===== src/rtl/layer_compositor.sv =====
// Purpose : pick the highest-priority opaque layer per pixel, apply a frame-synchronous
//           global fade and drive the 12-bit VGA pins with matching hsync/vsync delay.
// Latency : 2 cycles from layer_color/hs_in/vs_in/rdn_in to r/g/b/hs/vs; no backpressure (pixel stream).
// Ports   : clk/rst (sync, active-high); layer_color/layer_disp per-layer colour and display flag;
//           hs_in/vs_in/rdn_in raster timing; fade_in_req/fade_out_req one-cycle fade requests;
//           r/g/b/hs/vs VGA outputs; fade_level current brightness 0..16; fade_done endpoint pulse.
module layer_compositor #(
  parameter int          N_LAYERS    = 4,
  parameter logic [15:0] KEY_COLOR   = 16'hffff,
  parameter logic [15:0] BG_COLOR    = 16'h0000,
  parameter int          FADE_FRAMES = 2
) (
  input  logic                  clk,
  input  logic                  rst,
  input  logic [16*N_LAYERS-1:0] layer_color,
  input  logic [N_LAYERS-1:0]   layer_disp,
  input  logic                  hs_in,
  input  logic                  vs_in,
  input  logic                  rdn_in,
  input  logic                  fade_in_req,
  input  logic                  fade_out_req,
  output logic [3:0]            r,
  output logic [3:0]            g,
  output logic [3:0]            b,
  output logic                  hs,
  output logic                  vs,
  output logic [4:0]            fade_level,
  output logic                  fade_done
);

  // Frame counter width; a 1-frame step still needs a 1-bit counter.
  localparam int CW = (FADE_FRAMES > 1) ? $clog2(FADE_FRAMES) : 1;
  localparam logic [CW-1:0] CNT_LAST = CW'(FADE_FRAMES - 1);

  // Only the 4 MSBs of each RGB565 channel reach the pins, so stage 1 keeps just those.
  localparam logic [11:0] BG_C4 = {BG_COLOR[15:12], BG_COLOR[10:7], BG_COLOR[4:1]};

  typedef enum logic [1:0] {
    ST_BLACK,
    ST_FADE_IN,
    ST_SHOW,
    ST_FADE_OUT
  } state_t;

  // ---------------------------------------------------------------------------
  // Stage 1: layer selection
  // ---------------------------------------------------------------------------
  logic [11:0] sel_c4_d;
  logic [11:0] c4_q;
  logic        hs1_q;
  logic        vs1_q;
  logic        rdn1_q;

  // Walk from the lowest priority upward so the lowest opaque index wins.
  always_comb begin
    sel_c4_d = BG_C4;
    for (int i = N_LAYERS - 1; i >= 0; i--) begin
      if (layer_disp[i] && (layer_color[16*i +: 16] != KEY_COLOR)) begin
        sel_c4_d = {layer_color[16*i+12 +: 4], layer_color[16*i+7 +: 4], layer_color[16*i+1 +: 4]};
      end
    end
  end

  always_ff @(posedge clk) begin
    if (rst) begin
      c4_q   <= BG_C4;
      hs1_q  <= 1'b1;
      vs1_q  <= 1'b1;
      rdn1_q <= 1'b1;
    end else begin
      c4_q   <= sel_c4_d;
      hs1_q  <= hs_in;
      vs1_q  <= vs_in;
      rdn1_q <= rdn_in;
    end
  end

  // ---------------------------------------------------------------------------
  // Fade control
  // ---------------------------------------------------------------------------
  state_t        state_q;
  logic [CW-1:0] cnt_q;
  logic [4:0]    fade_level_q;
  logic          fade_done_q;
  logic          vs_prev_q;
  logic          tick;
  logic          fading;

  assign tick   = vs_prev_q & ~vs_in;
  assign fading = (state_q == ST_FADE_IN) || (state_q == ST_FADE_OUT);

  // Requests take precedence over a step landing in the same cycle; fade_out is
  // checked first so it wins when both requests are valid together.
  always_ff @(posedge clk) begin
    if (rst) begin
      state_q      <= ST_SHOW;
      cnt_q        <= '0;
      fade_level_q <= 5'd16;
      fade_done_q  <= 1'b0;
      vs_prev_q    <= 1'b1;
    end else begin
      vs_prev_q   <= vs_in;
      fade_done_q <= 1'b0;
      if (fade_out_req && (state_q == ST_SHOW || state_q == ST_FADE_IN)) begin
        state_q <= ST_FADE_OUT;
        cnt_q   <= '0;
      end else if (fade_in_req && (state_q == ST_BLACK || state_q == ST_FADE_OUT)) begin
        state_q <= ST_FADE_IN;
        cnt_q   <= '0;
      end else if (tick && fading) begin
        if (cnt_q == CNT_LAST) begin
          cnt_q <= '0;
          if (state_q == ST_FADE_IN) begin
            fade_level_q <= fade_level_q + 5'd1;
            if (fade_level_q == 5'd15) begin
              state_q     <= ST_SHOW;
              fade_done_q <= 1'b1;
            end
          end else begin
            fade_level_q <= fade_level_q - 5'd1;
            if (fade_level_q == 5'd1) begin
              state_q     <= ST_BLACK;
              fade_done_q <= 1'b1;
            end
          end
        end else begin
          cnt_q <= cnt_q + CW'(1);
        end
      end
    end
  end

  // ---------------------------------------------------------------------------
  // Stage 2: blanking and brightness scaling
  // ---------------------------------------------------------------------------
  logic [3:0] r_d;
  logic [3:0] g_d;
  logic [3:0] b_d;
  logic [3:0] r_q;
  logic [3:0] g_q;
  logic [3:0] b_q;
  logic       hs_q;
  logic       vs_q;

  // 15*16 = 240 fits in 9 bits; >>4 then truncate keeps level 16 as unity gain.
  always_comb begin
    r_d = 4'(({5'd0, c4_q[11:8]} * {4'd0, fade_level_q}) >> 4);
    g_d = 4'(({5'd0, c4_q[7:4]}  * {4'd0, fade_level_q}) >> 4);
    b_d = 4'(({5'd0, c4_q[3:0]}  * {4'd0, fade_level_q}) >> 4);
  end

  always_ff @(posedge clk) begin
    if (rst) begin
      r_q  <= 4'd0;
      g_q  <= 4'd0;
      b_q  <= 4'd0;
      hs_q <= 1'b1;
      vs_q <= 1'b1;
    end else begin
      hs_q <= hs1_q;
      vs_q <= vs1_q;
      if (rdn1_q) begin
        r_q <= 4'd0;
        g_q <= 4'd0;
        b_q <= 4'd0;
      end else begin
        r_q <= r_d;
        g_q <= g_d;
        b_q <= b_d;
      end
    end
  end

  assign r          = r_q;
  assign g          = g_q;
  assign b          = b_q;
  assign hs         = hs_q;
  assign vs         = vs_q;
  assign fade_level = fade_level_q;
  assign fade_done  = fade_done_q;

endmodule


===== config.mk =====
export PLATFORM = ihp-sg13g2
export DESIGN_NAME = layer_compositor
export DESIGN_NICKNAME = d
export VERILOG_FILES = /design/src/rtl/layer_compositor.sv
export SDC_FILE = /design/constraint.sdc
export NUM_CORES = 1
export LEC_CHECK = 0
export BUFFER_PORTS_ARGS = -buffer_cell sg13g2_buf_2
export CAP_MARGIN = 20
export CORE_ASPECT_RATIO = 1.4
export CORE_UTILIZATION = 53
export CTS_CLUSTER_DIAMETER = 200
export DETAILED_ROUTE_END_ITERATION = 7
export GPL_TIMING_DRIVEN = 0
export PLACE_DENSITY = 0.8
export SETUP_SLACK_MARGIN = 0.15
export SKIP_LAST_GASP = 1
export SLEW_MARGIN = 20
export SYNTH_ARGS = -nofsm -noshare
export SYNTH_HDL_FRONTEND = slang
export SYNTH_SLANG_ARGS = --single-unit

===== constraint.sdc =====
create_clock -name clk -period 1.85 [get_ports clk]
set_input_delay 0.37 -clock clk [delete_from_list [all_inputs] [get_ports clk]]
set_output_delay 0.37 -clock clk [all_outputs]
set_load 0.01 [all_outputs]

==> reports/results.ini, run 1 <==
[run_status]
status=complete, no violations

[logic_synthesis]
yosysSeqAreaShare_pct=28.1
synth_seq_cells=38
yosysWarningCount=1
yosys.cell_types.count=32
avgSynthCellArea_um2=12.8
synth_area_um2=6630
synthCells=517

[setup_path]
critPathKind=reg2reg
max_stage_delay_ps=200
crit_buf_inv=3
cp.required_ps=1970
r2r_slack_ps=160
cp.arrival_ps=1810
r2r_start=c4_q[9]
ff2ff_path_depth=10
critPathLaunchType=flip-flop
crit_slowest_cell=nand4_1
r2r-end=r[3]
path_max_fanout=8
cp_cell_sequence=buf_2 > buf_2 > buf_1 > and2_1 > xnor2_1 > a21oi_1 > o21ai_1 > nand4_1 > o21ai_1 > mux2_1
cp-startpoint=c4_q[9]
cp-end-kind=flip-flop
crit_family=buffers and inverters

[power]
p_leak_uw=0.264
switching_power_uw=373
p_seq_share_pct=62.6
switching_share_pct=20.4
p_per_area_nw_per_um2=209
power_frac_clock_pct=20.7
ir_worst_vdd_mv=3.16
comb_power_share_pct=16.7
internal-power_uw=1460

[hold_path]
min-delay-start=hs1_q
worstHoldPathCells=1
hold_path_end=hs
hold_class=reg2reg

[place]
dp_hpwl_um=13500
gp_congestion=0.613
portBuffers=93
place_ws_ps=-203

[die]
initial_utilization_pct=54.8
std_cell_rows=34
die_x_um=130
die-area_um2=21700
ioPinCount=95
tap_cells=0
die_height_um=167
core_area_um2=12100

[finish]
multi_input_area_um2=4380
nNetsFinal=813
regArea_um2=1870
drive_gt1_share_pct=22.4
fill_cells=579
utilization_pct=72.4
synthToLayoutAreaGrowth_pct=32.0
antenna_cells=0

[clock_network]
clock_sinks=38
clockBufferDepth=2
clkTransAtPathRegs_ps=40
cts_root_buf=buf_4
cts_tree=built
cts_buffers=9
cts_max_level=3
cts_hold_buf=0
clock_latency_ps=230

[grt]
grt_pass1_wl_um=25600
grt_pass1_vias=4090
antenna_found_initial=0
grt_overflow=0
grt_usage_pct=10.4
grt_max_degree=9

[timing]
slew_headroom_pct=86.0
skew_ps=7.30
post-route-period-util_pct=91.6
drv_fanout=0
worstMarginPinSlew_ps=351
slew_viol_final=0
rsz0062_at_grt=yes
setup_viol=0
fin_ws_ps=156
hold_viol_final=0
clock.fmax_mhz=590
period_minus_slack_ps=1690

[drt]
wire_per_inst_um=23.5
vias_per_cell=6.20
vias=4576
totalWireLength_um=17300
ant_nets=0
drt_iter0_markers=595
first_pass_iters=5
route.detailed.drc=0

[job]
drv_cap=0

state kept, by name (all words and copies together) (netlist names), 2 cells and up:
| name | cells |
|---|---|
| c4_q | 12 |
| fade_level | 5 |
| b | 4 |
| g | 4 |
| r | 4 |
| state_q | 2 |
worst register-to-register path, delay by kind of cell (launching register included):
family	cells	stage delay, ps
xor+xnor	1	110
buf+inv	3	390
flops	1	170
simple gates	2	360
mux	1	180
compound gates	3	360
worst max path at each step:
stage	endpoint	slack, ps	depth (start not counted)
after floorplan	r[2]	360	10
after global placement	c4_q[11]	200	10
after detailed placement	r[2]	-200	12
after CTS	r[2]	130	10
after global routing	b[2]	60	12
final	r[3]	160	10
cells in the mapped netlist (all sizes together):
cell type   n  share of area, %
nand4      27               4.4
dfrbpq     38                28
a22oi      19               3.1
o21ai      39               5.3
or3         4              0.77
nand2b     13               1.8
nand3      13               1.8
and3        5              0.96
inv        16               1.3
mux2        8               2.2
and2       15               2.1
a221oi     18               3.9
xnor2      37               8.1
or2        13               1.8
buf        36               5.3
nor4        7               1.1
and4        5               1.1
xor2       13               2.8
nand2      60               6.7
or4         1              0.22
nand3b      3              0.57
a21o        5              0.96
nor3       20               2.7
a21oi      29               4.1
tiehi       1              0.11
nor2b      25               3.4
nor2       47               5.1
final cells by class:
type,count,share of cell area (%)
tie cells,38,3.15
inverters,16,0.995
plain buffers,36,4.33
repair buffers,173,18.5
flip-flops and latches,38,21.3
clock buffers,9,1.49
clock inverters,2,0.124
multi-input cells,426,50.0
routing by layer:
metal | vias to the layer above | global-route usage (%) | wire length (µm)
Metal4 | 8 | 0.792 | 2030
Metal5 | - | 0 | 19
Metal3 | 321 | 13.8 | 6600
Metal1 | 2250 | - | -
Metal2 | 1997 | 28.5 | 8660
timing repair:
action                     4_1_cts  5_1_grt
setup buffers                   16       30
setup endpoints to repair       16       14
resized for setup               22       36
pin swaps                       12       25
metrics by stage:
stage               hold WS (ps)  total power [µW]  instances  cell area [µm²]  setup TNS, ps
finish                       289              1830        738             8750              0
global route                 281              1910        738             8750              0
detailed placement           275              1430        681             7990          -1260
floorplan                    266              1320        554             6900              0
global placement             272              1410        647             7740              0
CTS                          289              1820        708             8320              0
cell families (layout without fill, tap and decap cells):
family / after synthesis / count (layout) / synth area share, %
other: 1 / 38 / 0.110
multiplexers: 8 / 8 / 2.19
XOR/XNOR: 50 / 50 / 11.0
buffers and inverters: 52 / 236 / 6.63
AND/OR/NAND/NOR: 258 / 258 / 34.6
AO/OA/AOI/OAI: 110 / 110 / 17.4
flip-flops: 38 / 38 / 28.1
cells in the final DEF, fill, tap and decap left out, types with 15 or more instances in the layout:
cell type,instances
a22oi_1,19
a21oi_1,26
nand2_1,54
buf_1,70
nand4_1,27
dfrbpq_1,35
buf_2,120
a221oi_1,18
inv_1,18
tiehi,38
xnor2_1,37
nor3_1,17
nor2b_1,24
buf_4,21
nor2_1,47
o21ai_1,39
and2_1,15
power by group through the flow:
stage,sequential (µW),combinational [µW],clock [µW]
after global routing,1150,333,427
after floorplan,1150,166,0
after CTS,1140,284,394
after global placement,1160,256,0
after detailed placement,1160,278,0
final,1140,305,379
Note: power is estimated with default switching activity, not from simulation.
==> run 2, diff against run 1 <==
--- a/config.mk
+++ b/config.mk
@@ -5,14 +5,17 @@
 export SDC_FILE = /design/constraint.sdc
 export NUM_CORES = 1
 export LEC_CHECK = 0
-export BUFFER_PORTS_ARGS = -buffer_cell sg13g2_buf_2
+export BUFFER_PORTS_ARGS = -buffer_cell sg13g2_buf_1
 export CAP_MARGIN = 20
+export CELL_PAD_IN_SITES_DETAIL_PLACEMENT = 1
+export CELL_PAD_IN_SITES_GLOBAL_PLACEMENT = 1
 export CORE_ASPECT_RATIO = 1.4
-export CORE_UTILIZATION = 53
+export CORE_UTILIZATION = 43
 export CTS_CLUSTER_DIAMETER = 200
 export DETAILED_ROUTE_END_ITERATION = 7
 export GPL_TIMING_DRIVEN = 0
-export PLACE_DENSITY = 0.8
+export MAX_ROUTING_LAYER = Metal4
+export PLACE_DENSITY = 0.86
 export SETUP_SLACK_MARGIN = 0.15
 export SKIP_LAST_GASP = 1
 export SLEW_MARGIN = 20
==> reports/results.ini, run 2 (synthesis gave the netlist of run 1 again) <==
[place]
portBuffers=93  ; unchanged
gp_congestion=0.768  ; +25%
dp.cells=681  ; unchanged
dp_hpwl_um=15300  ; +13%

[finish]
top_register=c4_q
final_cells=730  ; -1.1%
layout_commonest_cell=buf_1
nNetsFinal=805  ; -0.98%
antenna_cells=0  ; unchanged
largest_reg_flops=12  ; unchanged
drive_gt1_share_pct=11.5  ; -11 points
synthToLayoutAreaGrowth_pct=31.2
layout_common_cells=buf_1, nand2_1, nor2_1, o21ai_1, tiehi
fill_cells=1163  ; +100%

[power]
total_power_uw=2050  ; +12%
switching_share_pct=20.6  ; +0.24 points
switching_power_uw=423  ; +13%
ir_worst_vdd_mv=2.94  ; -6.8%
p_seq_share_pct=56.1  ; -6.5 points
power_frac_clock_pct=28.9  ; +8.2 points
p_per_area_nw_per_um2=236  ; +13%
internal-power_uw=1630  ; +12%
p_leak_uw=0.351  ; +33%
comb_power_share_pct=15.0  ; -1.7 points

[drt]
vias_per_cell=6.44  ; +3.9%
wire_per_inst_um=28.4  ; +21%
vias=4704  ; +2.8%
totalWireLength_um=20700  ; +20%
first_pass_iters=5  ; unchanged
ant_nets=0  ; unchanged
drt_iter0_markers=413  ; -31%
route.detailed.drc=0  ; unchanged

[die]
die_x_um=140  ; +8.0%
std_cell_rows=38  ; +12%
core_area_um2=15000  ; +24%
initial_utilization_pct=44.1  ; -11 points
die_height_um=182  ; +8.7%
ioPinCount=95  ; unchanged
tap_cells=0  ; unchanged
die-area_um2=25500  ; +17%

[grt]
antenna_found_initial=0  ; unchanged
grt_overflow=0  ; unchanged
grt_pass1_wl_um=29200  ; +14%
grt_usage_pct=14.1  ; +3.6 points
grt_pass1_vias=4413  ; +7.9%
grt_max_degree=9  ; unchanged

[clock_network]
cts_tree=built
clock_sinks=38  ; unchanged
cts_max_level=3  ; unchanged
cts_hold_buf=0  ; unchanged
clkTransAtPathRegs_ps=30  ; about the same
cts_buffers=9  ; unchanged
clock_latency_ps=180  ; -50 ps
cts_root_buf=buf_8
clockBufferDepth=2  ; unchanged

[timing]
rsz0062_at_grt=yes
post-route-period-util_pct=97.8  ; +6.2 points
clock.fmax_mhz=553  ; -6.3%
setup_viol=0  ; unchanged
drv_fanout=0  ; unchanged
slew_headroom_pct=85.5  ; -0.52 points
skew_ps=5.11  ; -2.19 ps
worstMarginPinSlew_ps=364  ; +13.0 ps
hold_viol_final=0  ; unchanged
slew_viol_final=0  ; unchanged
period_minus_slack_ps=1810  ; +115 ps

[setup_path]
cp-end-kind=flip-flop
critPathLaunchType=flip-flop
cp.arrival_ps=1870  ; +60 ps
cp_cell_sequence=buf_2 > buf_2 > buf_1 > and2_1 > xnor2_1 > a21oi_1 > o21ai_1 > nand4_1 > o21ai_1 > mux2_1
crit_slowest_cell=dfrbpq_1
max_stage_delay_ps=200  ; about the same
critPathKind=reg2reg
cp.required_ps=1910  ; -60 ps
path_max_fanout=8  ; unchanged

[hold_path]
hold_class=reg2reg

[job]
drv_cap=0  ; unchanged

[run_status]
status=complete, no violations

[run 2: path summary, 6_finish.rpt]
path | end | slack [ps] | startpoint | cells after the start
max reg2reg | r[3] | 40 | c4_q[9] | 10
max | r[3] | 40 | c4_q[9] | 10
min reg2reg | hs | 310 | hs1_q | 1
min | hs | 310 | hs1_q | 1
[run 2: worst max-delay path, delay by kind of cell, from the launching register on]
kind,cells,cell delay (ps)
AO/OA/AOI/OAI,3,420
XOR/XNOR,1,140
buffers and inverters,3,390
flip-flops,1,200
multiplexers,1,190
AND/OR/NAND/NOR,2,350
[run 2: area by class of cell]
type                            instances  area [µm²]  area share [%]
Clock buffer                            9         212            2.44
Timing Repair Buffer                  165        1440            16.5
Multi-Input combinational cell        426        4380            50.4
Tie cell                               38         276            3.17
Buffer                                 36         425            4.88
Clock inverter                          2        10.9           0.125
Sequential cell                        38        1870            21.5
Inverter                               16        87.1            1.00
[run 2: per-stage QoR]
stage	setup WS [ps]	hold slack (ps)	TNS [ps]	utilization [%]	area, µm²
floorplan	361	266	0	-	6900
global placement	218	271	0	50.4	7570
detailed placement	-262	278	-1680	52.0	7820
CTS	158	289	0	55.4	8330
global route	-40.0	320	-65.7	57.8	8690
finish	41.6	310	0	57.8	8690
[run 2: metal layers]
layer / share of wire (%) / vias up / track usage (%) / wire [µm]
Metal1: - / 2242 / - / -
Metal2: 55 / 2171 / 28.4 / 11300
Metal3: 36 / 291 / 13.0 / 7380
Metal4: 9.7 / 0 / 1.11 / 2020
Metal5: 0 / - / - / 0
[run 2: power groups by stage]
| stage | Sequential (µW) | Combinational [µW] | Clock, µW |
|---|---|---|---|
| after floorplan | 1150 | 166 | 0 |
| after global placement | 1160 | 242 | 0 |
| after detailed placement | 1160 | 268 | 0 |
| after CTS | 1150 | 277 | 596 |
| after global routing | 1150 | 338 | 636 |
| final | 1150 | 307 | 593 |
[run 2: timing repair]
item                       CTS  global route
setup endpoints to repair   16            22
setup buffers               23            15
pin swaps                   21            28
resized for setup           32            43
==> run 3, diff against run 2 <==
--- a/config.mk
+++ b/config.mk
@@ -9,8 +9,9 @@
 export CAP_MARGIN = 20
 export CELL_PAD_IN_SITES_DETAIL_PLACEMENT = 1
 export CELL_PAD_IN_SITES_GLOBAL_PLACEMENT = 1
-export CORE_ASPECT_RATIO = 1.4
+export CORE_ASPECT_RATIO = 0.7
 export CORE_UTILIZATION = 43
+export CTS_BUF_LIST = sg13g2_buf_8
 export CTS_CLUSTER_DIAMETER = 200
 export DETAILED_ROUTE_END_ITERATION = 7
 export GPL_TIMING_DRIVEN = 0
==> reports/results.ini, run 3 (synthesis gave the netlist of run 1 again) <==
[run_status]
status=complete, no violations

[drt]
vias_per_cell=6.55  ; +1.7%
first_pass_iters=5  ; unchanged
wire_per_inst_um=30.8  ; +8.5%
drt_iter0_markers=496  ; +20%
totalWireLength_um=23000  ; +11%
route.detailed.drc=0  ; unchanged
vias=4890  ; +4.0%
ant_nets=0  ; unchanged

[timing]
hold_viol_final=0  ; unchanged
clock.fmax_mhz=562  ; +1.7%
setup_viol=0  ; unchanged
skew_ps=8.16  ; +3.06 ps
drv_fanout=0  ; unchanged
post-route-period-util_pct=96.2  ; -1.6 points
fin_setup_tns_ps=0  ; unchanged
slew_viol_final=0  ; unchanged
rsz0062_at_grt=yes
fin_ws_ps=71.0  ; +29.5 ps
slew_headroom_pct=84.1  ; -1.4 points
worstMarginPinSlew_ps=399  ; +35.2 ps
period_minus_slack_ps=1780  ; -29.5 ps

[finish]
nNetsFinal=821  ; +2.0%
drive_gt1_share_pct=12.2  ; +0.69 points
fill_cells=1142  ; -1.8%
layout_commonest_cell=buf_1
antenna_cells=0  ; unchanged
layout_common_cells=buf_1, nand2_1, nor2_1, o21ai_1, tiehi
final_cells=746  ; +2.2%
synthToLayoutAreaGrowth_pct=33.9
utilization_pct=58.8  ; +1.0 points
top_register=c4_q
largest_reg_flops=12  ; unchanged

[setup_path]
crit_buf_inv=3  ; unchanged
cpMostUsedCell=buf_2
critPathKind=reg2reg
max_stage_delay_ps=210  ; about the same
cp-end-kind=flip-flop
r2r_slack_ps=70  ; +30 ps
path_max_fanout=8  ; unchanged
crit_slowest_cell=and4_1
critPathLaunchType=flip-flop
cp_cell_sequence=buf_2 > buf_2 > buf_4 > and2_1 > xnor2_1 > a21oi_1 > o21ai_1 > and4_1 > nor3_1 > a221oi_1 > nand3_1
crit_family=simple AND/OR/NAND/NOR gates
cp.arrival_ps=1820  ; -50 ps
cp.depth=11  ; +1
cp.required_ps=1890  ; -20 ps
r2r_start=c4_q[9]
r2r-end=r[2]
ff2ff_path_depth=11  ; +1

[clock_network]
clock_latency_ps=180  ; about the same
clkTransAtPathRegs_ps=30  ; about the same
cts_max_level=3  ; unchanged
cts_buffers=9  ; unchanged
clockBufferDepth=2  ; unchanged
cts_tree=built
cts_root_buf=buf_8
clock_sinks=38  ; unchanged

[power]
p_seq_share_pct=55.5  ; -0.6 points
p_per_area_nw_per_um2=234  ; -0.91%
comb_power_share_pct=15.4  ; +0.4 points
power_frac_clock_pct=29.1  ; +0.2 points
internal-power_uw=1630  ; about the same
switching_power_uw=447  ; +5.7%
switching_share_pct=21.5  ; +0.92 points
total_power_uw=2080  ; +1.2%
ir_worst_vdd_mv=4.33  ; +47%
p_leak_uw=0.349  ; -0.63%

[grt]
grt_pass1_wl_um=31100  ; +6.3%
grt_overflow=0  ; unchanged
grt_usage_pct=14.7  ; +0.63 points
grt_pass1_vias=4665  ; +5.7%
antenna_found_initial=0  ; unchanged
grt_max_degree=9  ; unchanged

[hold_path]
hold_path_end=hs
min-delay-start=hs1_q
worstHoldPathCells=1  ; unchanged
hold_class=reg2reg

[place]
portBuffers=93  ; unchanged
place_ws_ps=-299  ; -38.0 ps
dp.cells=681  ; unchanged
gp_congestion=0.641  ; -17%
dp_hpwl_um=16500  ; +7.5%

[die]
tap_cells=0  ; unchanged
std_cell_rows=27  ; -29%
die_height_um=139  ; -24%
die-area_um2=25500  ; about the same
ioPinCount=95  ; unchanged
core_area_um2=15100  ; +0.39%
die_x_um=183  ; +31%
initial_utilization_pct=43.9  ; -0.17 points

[job]
drv_cap=0  ; unchanged

-- run 3: cell types whose count changed in the layout (fill, tap and decap cells not counted), moves of 2 or more --
cell,change
dfrbpq_1,-2
buf_1,+16
nor4_2,+4
nor4_1,-4
dfrbpq_2,+2
-- run 3: layout make-up --
type	instances	area, µm²	share of cell area (%)
inverters	16	87.1	0.981
clock buffers	9	212	2.39
clock inverters	2	10.9	0.123
plain buffers	36	408	4.60
repair buffers	181	1570	17.7
multi-input cells	426	4440	50.0
tie cells	38	276	3.11
flip-flops and latches	38	1870	21.1
-- run 3: worst register-to-register path: cells and delay by family (launching register included) --
kind | cells | stage delay (ps)
buffers and inverters | 3 | 360
AOI/OAI and AO/OA | 3 | 470
DFF | 1 | 180
and+or+nand+nor | 4 | 500
xor gates and xnor gates | 1 | 130
-- run 3: through the flow --
step                instance area [µm²]  hold WS [ps]
detailed placement                 7820           283
global route                       8880           303
CTS                                8330           293
floorplan                          6900           266
global placement                   7570           271
finish                             8880           290
-- run 3: timing repair --
action	4_1_cts	5_1_grt
setup endpoints to repair	18	24
hold buffers	0	0
resized for setup	32	48
pin swaps	18	36
setup buffers	21	33
-- run 3: worst max-delay path by stage --
stage               startpoint      end  slack (ps)
6_report               c4_q[9]     r[2]          70
5_1_grt                c4_q[9]     r[2]         -40
4_1_cts          fade_level[3]     r[1]         150
3_5_place_dp     fade_level[2]     r[2]        -300
3_3_place_gp   layer_color[17]  c4_q[2]         150
2_1_floorplan    fade_level[1]     r[2]         360
-- run 3: power groups by stage --
stage                     sequential, µW  clock (µW)  combinational [µW]
final                               1150         604                 320
after global routing                1150         649                 349
after CTS                           1150         614                 282
after floorplan                     1150           0                 166
after detailed placement            1160           0                 274
after global placement              1160           0                 244
-- run 3: per-layer routing --
metal	share of wire [%]	wire (µm)	track usage, %
Metal4	8.7	2010	0.266
Metal5	0	0	-
Metal3	41	9420	16.5
Metal2	50	11600	26.7
